### config.mk
export PLATFORM = asap7
export DESIGN_NAME = comm_master
export DESIGN_NICKNAME = d
export VERILOG_FILES = /design/src/rtl/comm_master.sv
export SDC_FILE = /design/constraint.sdc
export NUM_CORES = 1
export LEC_CHECK = 0
export BUFFER_PORTS_ARGS = -buffer_cell BUFx2_ASAP7_75t_R
export CAP_MARGIN = 20
export CORE_ASPECT_RATIO = 0.7
export CORE_UTILIZATION = 40
export CORNER = WC
export CTS_CLUSTER_SIZE = 10
export DETAILED_ROUTE_END_ITERATION = 8
export PLACE_DENSITY_LB_ADDON = 0.05
export SKIP_CTS_REPAIR_TIMING = 1
export SYNTH_ARGS = -nofsm -noshare
export SYNTH_HDL_FRONTEND = slang
export SYNTH_SLANG_ARGS = --single-unit
export TNS_END_PERCENT = 1
### constraint.sdc
# times in ps, capacitances in fF
create_clock -name clk -period 620 [get_ports clk]
set_input_delay 124 -clock clk [delete_from_list [all_inputs] [get_ports clk]]
set_output_delay 124 -clock clk [all_outputs]
set_load 1 [all_outputs]
### src/rtl/comm_master.sv
// comm_master: host-side command transmitter with a response receiver.
// TX sends a 3-byte frame (cmd, data[15:8], data[7:0]) as 8N1 UART bytes
// back-to-back; RX captures single response bytes and flags them with resp_rdy.
module comm_master #(
    parameter int BAUD_DIV = 2604
) (
    input  logic        clk,
    input  logic        rst,
    input  logic [7:0]  cmd,
    input  logic [15:0] data,
    input  logic        snd_cmd,
    input  logic        clr_resp_rdy,
    input  logic        RX,
    output logic        TX,
    output logic        frm_snt,
    output logic [7:0]  resp,
    output logic        resp_rdy
);

    localparam int CNT_W = (BAUD_DIV > 2) ? $clog2(BAUD_DIV) : 2;
    localparam logic [CNT_W-1:0] CNT_ZERO  = CNT_W'(0);
    localparam logic [CNT_W-1:0] CNT_ONE   = CNT_W'(1);
    localparam logic [CNT_W-1:0] BAUD_LAST = CNT_W'(BAUD_DIV - 1);
    localparam logic [CNT_W-1:0] HALF_LAST = CNT_W'(BAUD_DIV / 2 - 1);

    typedef enum logic [1:0] {
        ST_IDLE     = 2'd0,
        ST_SEND_CMD = 2'd1,
        ST_SEND_HI  = 2'd2,
        ST_SEND_LO  = 2'd3
    } tx_state_e;

    // Line level for position idx of an 8N1 byte: 0 = start, 1..8 = data LSB first, 9 = stop.
    function automatic logic frame_bit(input logic [7:0] b, input logic [3:0] idx);
        logic [3:0] j;
        logic       v;
        j = idx - 4'd1;
        if (idx == 4'd0) begin
            v = 1'b0;
        end else if (idx <= 4'd8) begin
            v = b[j[2:0]];
        end else begin
            v = 1'b1;
        end
        return v;
    endfunction

    // ---------------- transmitter ----------------
    tx_state_e        state_q, state_d;
    logic [15:0]      data_q, data_d;
    logic [7:0]       tx_byte_q, tx_byte_d;
    logic [3:0]       tx_bit_q, tx_bit_d;
    logic [CNT_W-1:0] tx_cnt_q, tx_cnt_d;
    logic             tx_q, tx_d;
    logic             frm_snt_q, frm_snt_d;
    logic             tx_bit_end_s;
    logic             tx_byte_end_s;

    // Bit and byte boundary strobes for the transmit bit timer.
    always_comb begin
        tx_bit_end_s  = (tx_cnt_q == BAUD_LAST);
        tx_byte_end_s = tx_bit_end_s && (tx_bit_q == 4'd9);
    end

    // FSM state register; reset aborts any frame in progress.
    always_ff @(posedge clk or posedge rst) begin
        if (rst) begin
            state_q <= ST_IDLE;
        end else begin
            state_q <= state_d;
        end
    end

    // FSM next state: one byte per sending state, advancing at the end of each stop bit.
    always_comb begin
        state_d = state_q;
        case (state_q)
            ST_IDLE: begin
                if (snd_cmd) begin
                    state_d = ST_SEND_CMD;
                end else begin
                    state_d = ST_IDLE;
                end
            end
            ST_SEND_CMD: begin
                if (tx_byte_end_s) begin
                    state_d = ST_SEND_HI;
                end else begin
                    state_d = ST_SEND_CMD;
                end
            end
            ST_SEND_HI: begin
                if (tx_byte_end_s) begin
                    state_d = ST_SEND_LO;
                end else begin
                    state_d = ST_SEND_HI;
                end
            end
            ST_SEND_LO: begin
                if (tx_byte_end_s) begin
                    state_d = ST_IDLE;
                end else begin
                    state_d = ST_SEND_LO;
                end
            end
            default: begin
                state_d = ST_IDLE;
            end
        endcase
    end

    // FSM outputs and TX datapath: capture, bit timing, byte loading and the sticky frm_snt.
    always_comb begin
        data_d    = data_q;
        tx_byte_d = tx_byte_q;
        tx_bit_d  = tx_bit_q;
        tx_cnt_d  = tx_cnt_q;
        tx_d      = tx_q;
        frm_snt_d = frm_snt_q;
        case (state_q)
            ST_IDLE: begin
                if (snd_cmd) begin
                    data_d    = data;
                    tx_byte_d = cmd;
                    tx_bit_d  = 4'd0;
                    tx_cnt_d  = CNT_ZERO;
                    tx_d      = 1'b0;
                    frm_snt_d = 1'b0;
                end else begin
                    tx_d = 1'b1;
                end
            end
            default: begin
                if (tx_bit_end_s) begin
                    tx_cnt_d = CNT_ZERO;
                    if (tx_bit_q == 4'd9) begin
                        tx_bit_d = 4'd0;
                        case (state_q)
                            ST_SEND_CMD: begin
                                tx_byte_d = data_q[15:8];
                                tx_d      = 1'b0;
                            end
                            ST_SEND_HI: begin
                                tx_byte_d = data_q[7:0];
                                tx_d      = 1'b0;
                            end
                            default: begin
                                tx_d      = 1'b1;
                                frm_snt_d = 1'b1;
                            end
                        endcase
                    end else begin
                        tx_bit_d = tx_bit_q + 4'd1;
                        tx_d     = frame_bit(tx_byte_q, tx_bit_q + 4'd1);
                    end
                end else begin
                    tx_cnt_d = tx_cnt_q + CNT_ONE;
                end
            end
        endcase
    end

    // Transmit datapath registers; TX is held high by reset.
    always_ff @(posedge clk or posedge rst) begin
        if (rst) begin
            data_q    <= 16'h0000;
            tx_byte_q <= 8'h00;
            tx_bit_q  <= 4'd0;
            tx_cnt_q  <= CNT_ZERO;
            tx_q      <= 1'b1;
            frm_snt_q <= 1'b0;
        end else begin
            data_q    <= data_d;
            tx_byte_q <= tx_byte_d;
            tx_bit_q  <= tx_bit_d;
            tx_cnt_q  <= tx_cnt_d;
            tx_q      <= tx_d;
            frm_snt_q <= frm_snt_d;
        end
    end

    // ---------------- receiver ----------------
    logic             rx_meta_q, rx_sync_q, rx_prev_q;
    logic             rx_busy_q, rx_busy_d;
    logic [3:0]       rx_bit_q, rx_bit_d;
    logic [CNT_W-1:0] rx_cnt_q, rx_cnt_d;
    logic [7:0]       rx_shift_q, rx_shift_d;
    logic [7:0]       resp_q, resp_d;
    logic             resp_rdy_q, resp_rdy_d;
    logic             rx_start_s;
    logic             rx_done_s;

    // Receive sequencing: start detect, mid-bit sampling, glitch reject and byte completion.
    always_comb begin
        rx_busy_d  = rx_busy_q;
        rx_bit_d   = rx_bit_q;
        rx_cnt_d   = rx_cnt_q;
        rx_shift_d = rx_shift_q;
        resp_d     = resp_q;
        rx_done_s  = 1'b0;
        rx_start_s = (!rx_busy_q) && rx_prev_q && (!rx_sync_q);
        if (!rx_busy_q) begin
            if (rx_start_s) begin
                rx_busy_d = 1'b1;
                rx_bit_d  = 4'd0;
                rx_cnt_d  = HALF_LAST;
            end else begin
                rx_busy_d = 1'b0;
            end
        end else if (rx_cnt_q == CNT_ZERO) begin
            rx_cnt_d = BAUD_LAST;
            case (rx_bit_q)
                4'd0: begin
                    if (rx_sync_q) begin
                        rx_busy_d = 1'b0;
                    end else begin
                        rx_bit_d = 4'd1;
                    end
                end
                4'd9: begin
                    resp_d    = rx_shift_q;
                    rx_done_s = 1'b1;
                    rx_busy_d = 1'b0;
                end
                default: begin
                    rx_shift_d = {rx_sync_q, rx_shift_q[7:1]};
                    rx_bit_d   = rx_bit_q + 4'd1;
                end
            endcase
        end else begin
            rx_cnt_d = rx_cnt_q - CNT_ONE;
        end
    end

    // resp_rdy: byte completion wins over clear requests and new start bits.
    always_comb begin
        if (rx_done_s) begin
            resp_rdy_d = 1'b1;
        end else if (clr_resp_rdy || rx_start_s) begin
            resp_rdy_d = 1'b0;
        end else begin
            resp_rdy_d = resp_rdy_q;
        end
    end

    // Receiver registers including the two-flop RX synchronizer and edge history.
    always_ff @(posedge clk or posedge rst) begin
        if (rst) begin
            rx_meta_q  <= 1'b1;
            rx_sync_q  <= 1'b1;
            rx_prev_q  <= 1'b1;
            rx_busy_q  <= 1'b0;
            rx_bit_q   <= 4'd0;
            rx_cnt_q   <= CNT_ZERO;
            rx_shift_q <= 8'h00;
            resp_q     <= 8'h00;
            resp_rdy_q <= 1'b0;
        end else begin
            rx_meta_q  <= RX;
            rx_sync_q  <= rx_meta_q;
            rx_prev_q  <= rx_sync_q;
            rx_busy_q  <= rx_busy_d;
            rx_bit_q   <= rx_bit_d;
            rx_cnt_q   <= rx_cnt_d;
            rx_shift_q <= rx_shift_d;
            resp_q     <= resp_d;
            resp_rdy_q <= resp_rdy_d;
        end
    end

    assign TX       = tx_q;
    assign frm_snt  = frm_snt_q;
    assign resp     = resp_q;
    assign resp_rdy = resp_rdy_q;

endmodule

Word-level counts from Yosys, hierarchy flattened --
Index checks and enable logic that the tools add are counted.
Cells by class: $add $sub $neg 5, magnitude comparators 2, eq/ne operators 11, mux-type cells 49, bitwise operators 1, reduce and logical (&&, ||, !) cells 24
Operators with widths (number):
- 12-bit two-way mux | 6
- 4-bit two-way mux | 8
- 8-bit two-way mux | 4
- 1-bit two-way mux | 24
- 8-bit one-hot mux with 2 select lines | 1
- 12-bit by 1-bit adder with 12-bit output, second input constant | 1
- 12-bit == test, second input constant | 1
- 12-bit logical NOT | 1
- 4-bit AND reduction | 3
- 12-bit by 1-bit subtractor with 12-bit output, second input constant | 1
- 4-bit by 1-bit adder with 4-bit output, second input constant | 2
- 4-bit == test, second input constant | 2
- 4-bit logical NOT | 2
- 2-bit one-hot mux with 4 select lines | 1
- 4-bit one-hot mux with 2 select lines | 1
- 2-bit nonzero test | 4
- 3-bit AND reduction | 2
- 2-bit == test, second input constant | 2
- 4-bit <= comparator, second input constant | 1
- 3-bit by 4-bit less-than comparator with 1-bit output, second input constant | 1
- 2-bit two-way mux | 2
- 2-bit by 1-bit != test with 1-bit output, second input constant | 2
- 2-bit != test, second input constant | 2
- 2-bit AND reduction | 2
- 12 further kinds | 16
Storage, ports and cells: register bits 81, input port bits 29, output and inout bits 11, logic and storage cells 108

Depth between registers and ports, before layout --
Gate-level depths: netlist (run 1).
depth in word-level cells 9, depth in mapped cells 8, depth with buffers taken out 5

Least setup slack after synthesis (run 1) --
No wires, ideal clock.
path kind reg2reg, start point register tx_cnt_q[0], end point register tx_cnt_q[11], library setup time 35.0 ps, arrival 407.4 ps, required time 585.0 ps, setup slack 177.6 ps, stages on the path, launching flop included 6, path buffers 0, clock period less this slack 442.4 ps, cells stage by stage DFFASRHQNx1 > OR4x2 > OR4x2 > OR4x1 > NAND2x1 > AND3x2
Between the ends: word-level cells in the longest chain between the ends 3, elaborated cells between the ends (all ways) 4, classes of those cells 1 x add/sub; 1 x eq/ne; 2 x mux
Ends and longest elaborated chain:
- start: declaration | line 53 | logic [CNT_W-1:0] tx_cnt_q, tx_cnt_d;
- start signal: assignment | line 176 | tx_cnt_q <= tx_cnt_d;
- 12-bit by 1-bit adder with 12-bit output or 12-bit == test (tied branches) | line 157, 61
- 12-bit two-way mux * | line 134 | if (tx_bit_end_s) begin
- 12-bit two-way mux * | line 120 | case (state_q)
Mark *: on every way between the ends. The rest lies on a longest branch, timed or not. A chain may end at the register's enable or synchronous reset.

Final worst setup path (run 1) --
start point register tx_cnt_q[0], end point register frm_snt_q (netlist: frm_snt)
Between the ends: word-level cells in the longest chain between the ends 3
Ends and longest elaborated chain:
- 12-bit == test | line 61 | tx_bit_end_s = (tx_cnt_q == BAUD_LAST);
- 2-bit nonzero test (no source line)
- 4-bit AND reduction (no source line)
- end signal: assignment | line 178 | frm_snt_q <= frm_snt_d;
- end: declaration | line 55 | logic frm_snt_q, frm_snt_d;
Every way passes these cells.

==> impl_metrics.json, run 1 <==
{
  "status": "finished clean",
  "path_class": "flop to flop",
  "synth_seq_cells": 81,
  "drtIter0Drc": 153,
  "dpl.cell_count": 603,
  "cts_buffers": 9,
  "path_buf_inv": 0,
  "fin_util": 0.4712,
  "wire_per_inst_um": 1.877,
  "synth_comb_area_leader": "compound AO/OA/AOI/OAI gates",
  "port_buffers": 39,
  "ys_seq_area_frac": 0.4924,
  "yosys.area_share.simple": 0.2128,
  "gr-total-overflow": 0,
  "fp.dieH_um": 12.45,
  "cp.arrival_ps": 554,
  "crit_family": "simple AND/OR/NAND/NOR gates",
  "synth.avg_cell_area_um2": 0.1485,
  "hpwl_um": 835.4,
  "clkLatencyLatePin_ps": 96,
  "grt_pass1_vias": 3875,
  "grt_pass1_wl_um": 1940,
  "yosysTopAreaCell": "DFFASRHQNx1",
  "synth_area_leaders": "DFFASRHQNx1 49%, AND3x1 6.6%, AOI21x1 6.0%, NAND2x1 5.3%, AO21x1 5.1%",
  "synth-xor-area-share": 0.01029,
  "synth.cell_area_um2": 62.36,
  "design.core.area_um2": 152.4,
  "cpPeakStageDelay_ps": 125,
  "start_util": 0.4093,
  "drive_gt1_frac": 0.2449,
  "yosysMostFrequentCell": "DFFASRHQNx1",
  "cts_sinks": 81,
  "cp.required_ps": 690,
  "async_reset_ff_frac": 1.000,
  "synthFlopType": "DFFASRHQNx1",
  "slowest_stage": "DFFASRHQNx1",
  "chipWidth_um": 16.92,
  "ys_top_cells_by_count": "81 x DFFASRHQNx1, 47 x AND3x1, 41 x INVx1",
  "gp_congestion": 0.5601,
  "rsz0062_at_grt": "false",
  "cp-end-kind": "flop",
  "ant_nets": 0,
  "crit_path_cell_trace": "NOR2x1, AND5x1, AO21x1, AND3x1, OA22x2",
  "dieArea_um2": 210.6,
  "hold_path.class": "input pin to flop",
  "yosysTopAreaCellShare": 0.4924,
  "fin_nets": 567,
  "finalSetupViolCount": 0,
  "grt_start_max_net_pins": 46,
  "skew_ps": 7.306,
  "grt_usage": 0.07178,
  "ir_drop_mv": 1.560,
  "drv_slew": 0,
  "max_slew_margin": 0.3076,
  "viasPerCell": 6.889,
  "ctsHtreeMaxLevel": 3,
  "dr.pass1.iters": 4,
  "start_kind": "flop",
  "fin_crit_sh": 0.7806,
  "rows": 38,
  "crit_fanout": 15,
  "final.setup.tns_ps": 0,
  "cts_root_buf": "BUFx4",
  "drt_wl_total_um": 1162,
  "drc": 0,
  "worst_pin_slew_ps": 221.6,
  "synthCells": 420,
  "maxCapViolCount": 0,
  "min_period_ps": 484.0,
  "stdcell_count": 619,
  "io_pins": 40,
  "p_leak_uw": 0.7061,
  "clock_path_buffers": 2,
  "syn2layout_area_growth_pct": 15.13,
  "synth_compound_area_frac": 0.2294,
  "fmax_ghz": 2.066,
  "synth_fa_ha_area_frac": 0,
  "ys_warn_count": 1,
  "cts.clk_slew.worst_paths_ps": 36,
  "synth.distinct_cells": 34,
  "hold_slack_ps": 25.97,
  "num_antenna_cells": 0,
  "final_hold_viol_count": 0,
  "cts_tree": "built",
  "num_vias": 4264,
  "p_per_area_mw_per_mm2": 4820
}
==> cells in the final DEF (no fill, tap or decap), types with 8 or more instances in the layout <==
cell type / netlist / final
TIEHIx1: 1 / 81
AND2x2: 12 / 12
OA21x2: 25 / 25
OA211x2: 16 / 16
AO21x1: 36 / 36
AOI21x1: 32 / 32
BUFx4: 0 / 9
OR3x1: 9 / 9
DFFASRHQNx1: 81 / 81
NOR2x1: 8 / 8
OAI21x1: 8 / 8
NAND2x1: 38 / 38
INVx1: 41 / 40
AND3x1: 47 / 47
BUFx2: 14 / 45
==> cells by family after synthesis <==
| logic type | after synthesis |
|---|---|
| simple gates | 141 |
| compound gates | 132 |
| flops | 81 |
| buf+inv | 61 |
| xor+xnor | 4 |
| other cells | 1 |
==> power breakdown <==
part           internal [uW]  switching (uW)
logic                   54.2            45.2
registers                137            28.9
clock network           38.3            41.6
total                    230             116
==> final timing paths <==
path,to,from,slack (ps),cells past startpoint
min in group asynchronous,rx_cnt_q[9],rst,78,2
worst min-delay path,rx_meta_q,RX,26,1
worst min register to register,rx_sync_q,rx_meta_q,68,1
worst max-delay path,frm_snt,tx_cnt_q[0],136,5
worst max register to register,frm_snt,tx_cnt_q[0],136,5
max in group asynchronous,frm_snt,rst,391,3
==> metal layers <==
metal,GRT usage,wire (um),part of all wire
M5,0.01335,18,0.015
M7,0,0,0
M2,0.1900,555,0.48
M3,0.1185,497,0.43
M6,0,0,0
M4,0.03496,91,0.078
==> worst register-to-register path, stage by stage (launching register included) <==
cell and delay, ps:
DFFASRHQNx1 125, NOR2x1 44, AND5x1 78, AO21x1 111
AND3x1 68, OA22x2 34
==> through the flow <==
stage          total power (uW)  setup WS [ps]  area [um^2]
2_1_floorplan             257.0          177.6        65.87
3_3_place_gp              267.7          148.4        69.97
3_5_place_dp              269.2          141.6        69.97
4_1_cts                   348.6          139.6        71.79
5_1_grt                   360.4          118.2        71.79
6_report                  346.0          136.0        71.79
==> area by class of cell <==
| class | count | area, um^2 |
|---|---|---|
| fillers | 822 | 80.57 |
| flip-flops and latches | 81 | 30.71 |
| multi-input cells | 277 | 28.21 |
| tie cells | 81 | 3.543 |
| repair buffers | 47 | 3.470 |
| well taps | 76 | 2.216 |
| inverters | 41 | 1.823 |
| clock buffers | 13 | 1.575 |
| clock inverters | 3 | 0.2479 |
==> registers in the layout, indices dropped and copies added (netlist names) <==
| register | flops |
|---|---|
| rx_meta_q | 1 |
| tx_byte_q | 8 |
| rx_busy_q | 1 |
| rx_bit_q | 4 |
| state_q | 2 |
| tx_cnt_q | 12 |
| TX | 1 |
| resp | 8 |
| rx_cnt_q | 12 |
| rx_sync_q | 1 |
| resp_rdy | 1 |
| tx_bit_q | 4 |
| rx_shift_q | 8 |
| data_q | 16 |
| frm_snt | 1 |
| rx_prev_q | 1 |
No activity file was read; power rests on OpenSTA's default activity.
==> run 2: changes to the inputs <==
==> constraint.sdc (replaced) <==
# times in ps, capacitances in fF
create_clock -name clk -period 400 [get_ports clk]
set_input_delay 80 -clock clk [delete_from_list [all_inputs] [get_ports clk]]
set_output_delay 80 -clock clk [all_outputs]
set_load 1 [all_outputs]
==> impl_metrics.json, run 2 (synthesized netlist as in run 1, its figures left out) <==
{
  "status": "finished, violations left",
  "violations": "negative setup slack",
  "drt_wl_total_um": 1192,
  "rows": 38,
  "dr.pass1.iters": 4,
  "fp.dieH_um": 12.45,
  "finalSetupViolCount": 3,
  "clkLatencyLatePin_ps": 95,
  "top_regs": "data_q x16, rx_cnt_q x12, tx_cnt_q x12",
  "grt_start_max_net_pins": 33,
  "pre_cts_slack_ps": -15.89,
  "chipWidth_um": 16.92,
  "final.setup.tns_ps": -27.57,
  "cpMostUsedCell": "OR4x2",
  "fin_nets": 612,
  "maxCapViolCount": 0,
  "grt_pass1_wl_um": 1945,
  "ctsHtreeMaxLevel": 3,
  "ant_nets": 0,
  "drc": 0,
  "start_kind": "flop",
  "dpl.cell_count": 647,
  "grt_usage": 0.07241,
  "max_flop_register": "data_q",
  "cpPeakStageDelay_ps": 109,
  "worst_pin_slew_ps": 160.5,
  "wire_per_inst_um": 1.795,
  "crit_family": "simple AND/OR/NAND/NOR gates",
  "drive_gt1_frac": 0.3078,
  "gr-total-overflow": 0,
  "seq_area_um2": 30.71,
  "io_pins": 40,
  "clock_path_buffers": 2,
  "cts_buffers": 9,
  "start_util": 0.4093,
  "fin_crit_sh": 1.031,
  "min_period_ps": 412.3,
  "cp-end-kind": "flop",
  "slowest_stage": "DFFASRHQNx1",
  "cts_root_buf": "BUFx4",
  "multi_input_area_um2": 28.46,
  "path_class": "flop to flop",
  "p_per_area_mw_per_mm2": 7255,
  "port_buffers": 39,
  "p_leak_uw": 0.7848,
  "grt_pass1_vias": 4064,
  "drv_slew": 0,
  "crit_fanout": 5,
  "ir_drop_mv": 2.297,
  "path_buf_inv": 2,
  "hold_path.class": "input pin to flop",
  "design_area_um2": 75.66,
  "drtIter0Drc": 76,
  "cts.clk_slew.worst_paths_ps": 39,
  "final_cell_mix": "85 x BUFx2, 81 x DFFASRHQNx1, 81 x TIEHIx1, 47 x AND3x1, 39 x INVx1",
  "skew_ps": 7.037,
  "gp_congestion": 0.5437,
  "fin_ws_ps": -12.26,
  "layout_commonest_cell": "BUFx2",
  "viasPerCell": 6.776,
  "largest_reg_flops": 16,
  "hpwl_um": 873.9,
  "num_vias": 4499,
  "num_antenna_cells": 0,
  "syn2layout_area_growth_pct": 21.32,
  "design.core.area_um2": 152.4,
  "max_slew_margin": 0.4984,
  "cts_sinks": 81,
  "cts_tree": "built",
  "crit_path_cell_trace": "OR4x2, BUFx3, OR4x2, INVx2, AO32x1, OA21x2",
  "dpl_cell_area_um2": 73.45,
  "fillerInstances": 850,
  "stdcell_count": 664,
  "fmax_ghz": 2.426,
  "rsz0062_at_grt": "true",
  "final_hold_viol_count": 0,
  "cp.arrival_ps": 484,
  "dieArea_um2": 210.6,
  "cp.required_ps": 471
}
## run 2: area by class of cell
class                           instances  area share
Sequential cell                        81      0.4059
Multi-Input combinational cell        277      0.3762
Timing Repair Buffer                   92     0.09327
Tie cell                               81     0.04683
Tap cell                               76     0.02929
Inverter                               41     0.02428
Clock buffer                           11     0.01542
Clock inverter                          5    0.008865
## run 2: final timing paths
kind	startpoint	to	slack (ps)	cells past startpoint
max	tx_cnt_q[1]	tx_cnt_q[8]	-12	6
min	RX	rx_meta_q	7	2
max reg2reg	tx_cnt_q[1]	tx_cnt_q[8]	-12	6
min reg2reg	rx_meta_q	rx_sync_q	67	1
max in group asynchronous	rst	data_q[10]	251	3
min in group asynchronous	rst	rx_bit_q[1]	12	2
## run 2: where the power goes
part	switching [uW]	internal, uW
registers	34.0	212
logic	87.3	99.7
clock network	69.1	45.8
## run 2: metal layers
layer	wire length, um	global-route usage
M2	548	0.1856
M3	520	0.1265
M4	102	0.02969
M5	20	0.01673
M6	0	0
M7	0	0
## run 2: per-stage QoR
stage,total power [uW],hold slack (ps),util
2_1_floorplan,397.9,61.14,-
3_3_place_gp,435.2,67.59,0.4821
6_report,548.9,6.943,0.4966
5_1_grt,571.2,0.1791,0.4966
3_5_place_dp,437.1,68.47,0.4821
4_1_cts,551.0,-23.50,0.4942
==> run 3: changes to the inputs <==
--- a/config.mk
+++ b/config.mk
@@ -5,13 +5,13 @@
 export SDC_FILE = /design/constraint.sdc
 export NUM_CORES = 1
 export LEC_CHECK = 0
-export BUFFER_PORTS_ARGS = -buffer_cell BUFx2_ASAP7_75t_R
 export CAP_MARGIN = 20
 export CORE_ASPECT_RATIO = 0.7
 export CORE_UTILIZATION = 40
 export CORNER = WC
-export CTS_CLUSTER_SIZE = 10
+export CTS_CLUSTER_SIZE = 8
 export DETAILED_ROUTE_END_ITERATION = 8
+export DONT_BUFFER_PORTS = 1
 export PLACE_DENSITY_LB_ADDON = 0.05
 export SKIP_CTS_REPAIR_TIMING = 1
 export SYNTH_ARGS = -nofsm -noshare
==> constraint.sdc (replaced) <==
# times in ps, capacitances in fF
create_clock -name clk -period 440 [get_ports clk]
set_input_delay 88 -clock clk [delete_from_list [all_inputs] [get_ports clk]]
set_output_delay 88 -clock clk [all_outputs]
set_load 1 [all_outputs]
==> impl_metrics.json, run 3 (synthesized netlist as in run 1, its figures left out) <==
{
  "status": "finished clean",
  "maxCapViolCount": 0,
  "num_vias": 4337,
  "fin_nets": 574,
  "clkLatencyLatePin_ps": 96,
  "wire_per_inst_um": 1.883,
  "fmax_ghz": 2.331,
  "dieArea_um2": 210.6,
  "p_leak_uw": 0.7140,
  "fin_util": 0.4765,
  "drive_gt1_frac": 0.2564,
  "hold_path.class": "input pin to flop",
  "rsz0062_at_grt": "false",
  "drtIter0Drc": 125,
  "clock_path_buffers": 2,
  "cp-end-kind": "flop",
  "cts_tree": "built",
  "grt_pass1_vias": 3767,
  "final_hold_viol_count": 0,
  "largest_reg_flops": 16,
  "start_kind": "flop",
  "ctsHtreeMaxLevel": 3,
  "chipWidth_um": 16.92,
  "port_buffers": 0,
  "p_per_area_mw_per_mm2": 6829,
  "cts_root_buf": "BUFx4",
  "top_regs": "data_q x16, rx_cnt_q x12, tx_cnt_q x12",
  "io_pins": 40,
  "cpPeakStageDelay_ps": 110,
  "cts_buffers": 9,
  "drc": 0,
  "dr.pass1.iters": 3,
  "syn2layout_area_growth_pct": 16.41,
  "drv_slew": 0,
  "drt_wl_total_um": 1179,
  "crit_path_cell_trace": "OR4x2, OR4x2, OR4x1, NAND2x1, AND3x2",
  "rows": 38,
  "crit_fanout": 5,
  "path_buf_inv": 0,
  "final.setup.tns_ps": 0,
  "worst_pin_slew_ps": 203.8,
  "gr-total-overflow": 0,
  "max_slew_margin": 0.3632,
  "cts_sinks": 81,
  "final_cell_mix": "81 x DFFASRHQNx1, 81 x TIEHIx1, 49 x BUFx2, 47 x AND3x1, 40 x INVx1",
  "crit_family": "simple AND/OR/NAND/NOR gates",
  "grt_pass1_wl_um": 1906,
  "num_antenna_cells": 0,
  "fp.dieH_um": 12.45,
  "cp.arrival_ps": 498,
  "skew_ps": 6.834,
  "hpwl_um": 843.6,
  "viasPerCell": 6.928,
  "gp_congestion": 0.5555,
  "ir_drop_mv": 2.231,
  "slowest_stage": "DFFASRHQNx1",
  "cpMostUsedCell": "OR4x2",
  "design.core.area_um2": 152.4,
  "min_period_ps": 429.0,
  "finalSetupViolCount": 0,
  "path_class": "flop to flop",
  "max_flop_register": "data_q",
  "start_util": 0.4093,
  "grt_usage": 0.07182,
  "cts.clk_slew.worst_paths_ps": 41,
  "fin_crit_sh": 0.9749,
  "cp.required_ps": 510,
  "grt_start_max_net_pins": 33,
  "ant_nets": 0
}
run 3: cell types whose count changed in the layout (fill, tap and decap cells not counted), moves of 2 or more:
cell,change
BUFx6f,-3
INVx6,+2
BUFx3,-3
INVx4,-2
BUFx5,+3
BUFx2,-36
run 3: layout make-up:
type                       instances  area, um^2
tie                               81       3.543
sequential                        81       30.71
clock inverter                     6      0.8019
clock buffer                      10       1.123
inverter                          41       1.823
multi-input combinational        277       28.23
timing repair buffer              54       4.155
tap                               76       2.216
fill                             803       79.77
run 3: per-stage QoR:
| step | hold slack [ps] | instance area [um^2] | power, uW | setup WS, ps | std cells |
|---|---|---|---|---|---|
| after global placement | 67.80 | 69.20 | 387.5 | 17.13 | 590 |
| after global routing | 1.642 | 72.59 | 517.2 | 5.212 | 626 |
| after floorplan | 67.23 | 65.87 | 361.8 | -2.377 | 500 |
| after CTS | -46.80 | 71.12 | 497.6 | 8.211 | 606 |
| final | 9.352 | 72.59 | 495.7 | 11.03 | 626 |
| after detailed placement | 69.21 | 69.20 | 388.8 | 13.69 | 590 |
run 3: metal layers:
layer	share of wire	wire [um]	global-route usage	vias to the layer above
M7	0	0	0	-
M6	0	0	0	0
M5	0.021	25	0.01673	0
M4	0.077	91	0.03420	24
M3	0.43	508	0.1237	189
M2	0.47	554	0.1816	2482
M1	-	-	-	1642
run 3: worst paths after layout:
path	endpoint	start	slack [ps]	depth (start not counted)
worst max-delay path	tx_cnt_q[11]	tx_cnt_q[1]	11	5
worst min-delay path	frm_snt	snd_cmd	9	2
worst max register to register	tx_cnt_q[11]	tx_cnt_q[1]	11	5
worst min register to register	rx_sync_q	rx_meta_q	67	1
max in group asynchronous	data_q[0]	rst	279	3
min in group asynchronous	rx_cnt_q[9]	rst	17	2
run 3: worst register-to-register path, stage delays in order (launching register included):
cell         delay (ps)
DFFASRHQNx1         110
OR4x2                85
OR4x2                85
OR4x1                65
NAND2x1              19
AND3x2               40
run 3: report_power, final:
part           leakage [uW]  switching [uW]  total (uW)  internal [uW]
Sequential            0.183            29.6         223            193
Clock                0.0291            65.1         108           43.2
Combinational         0.502            78.1         165           86.2
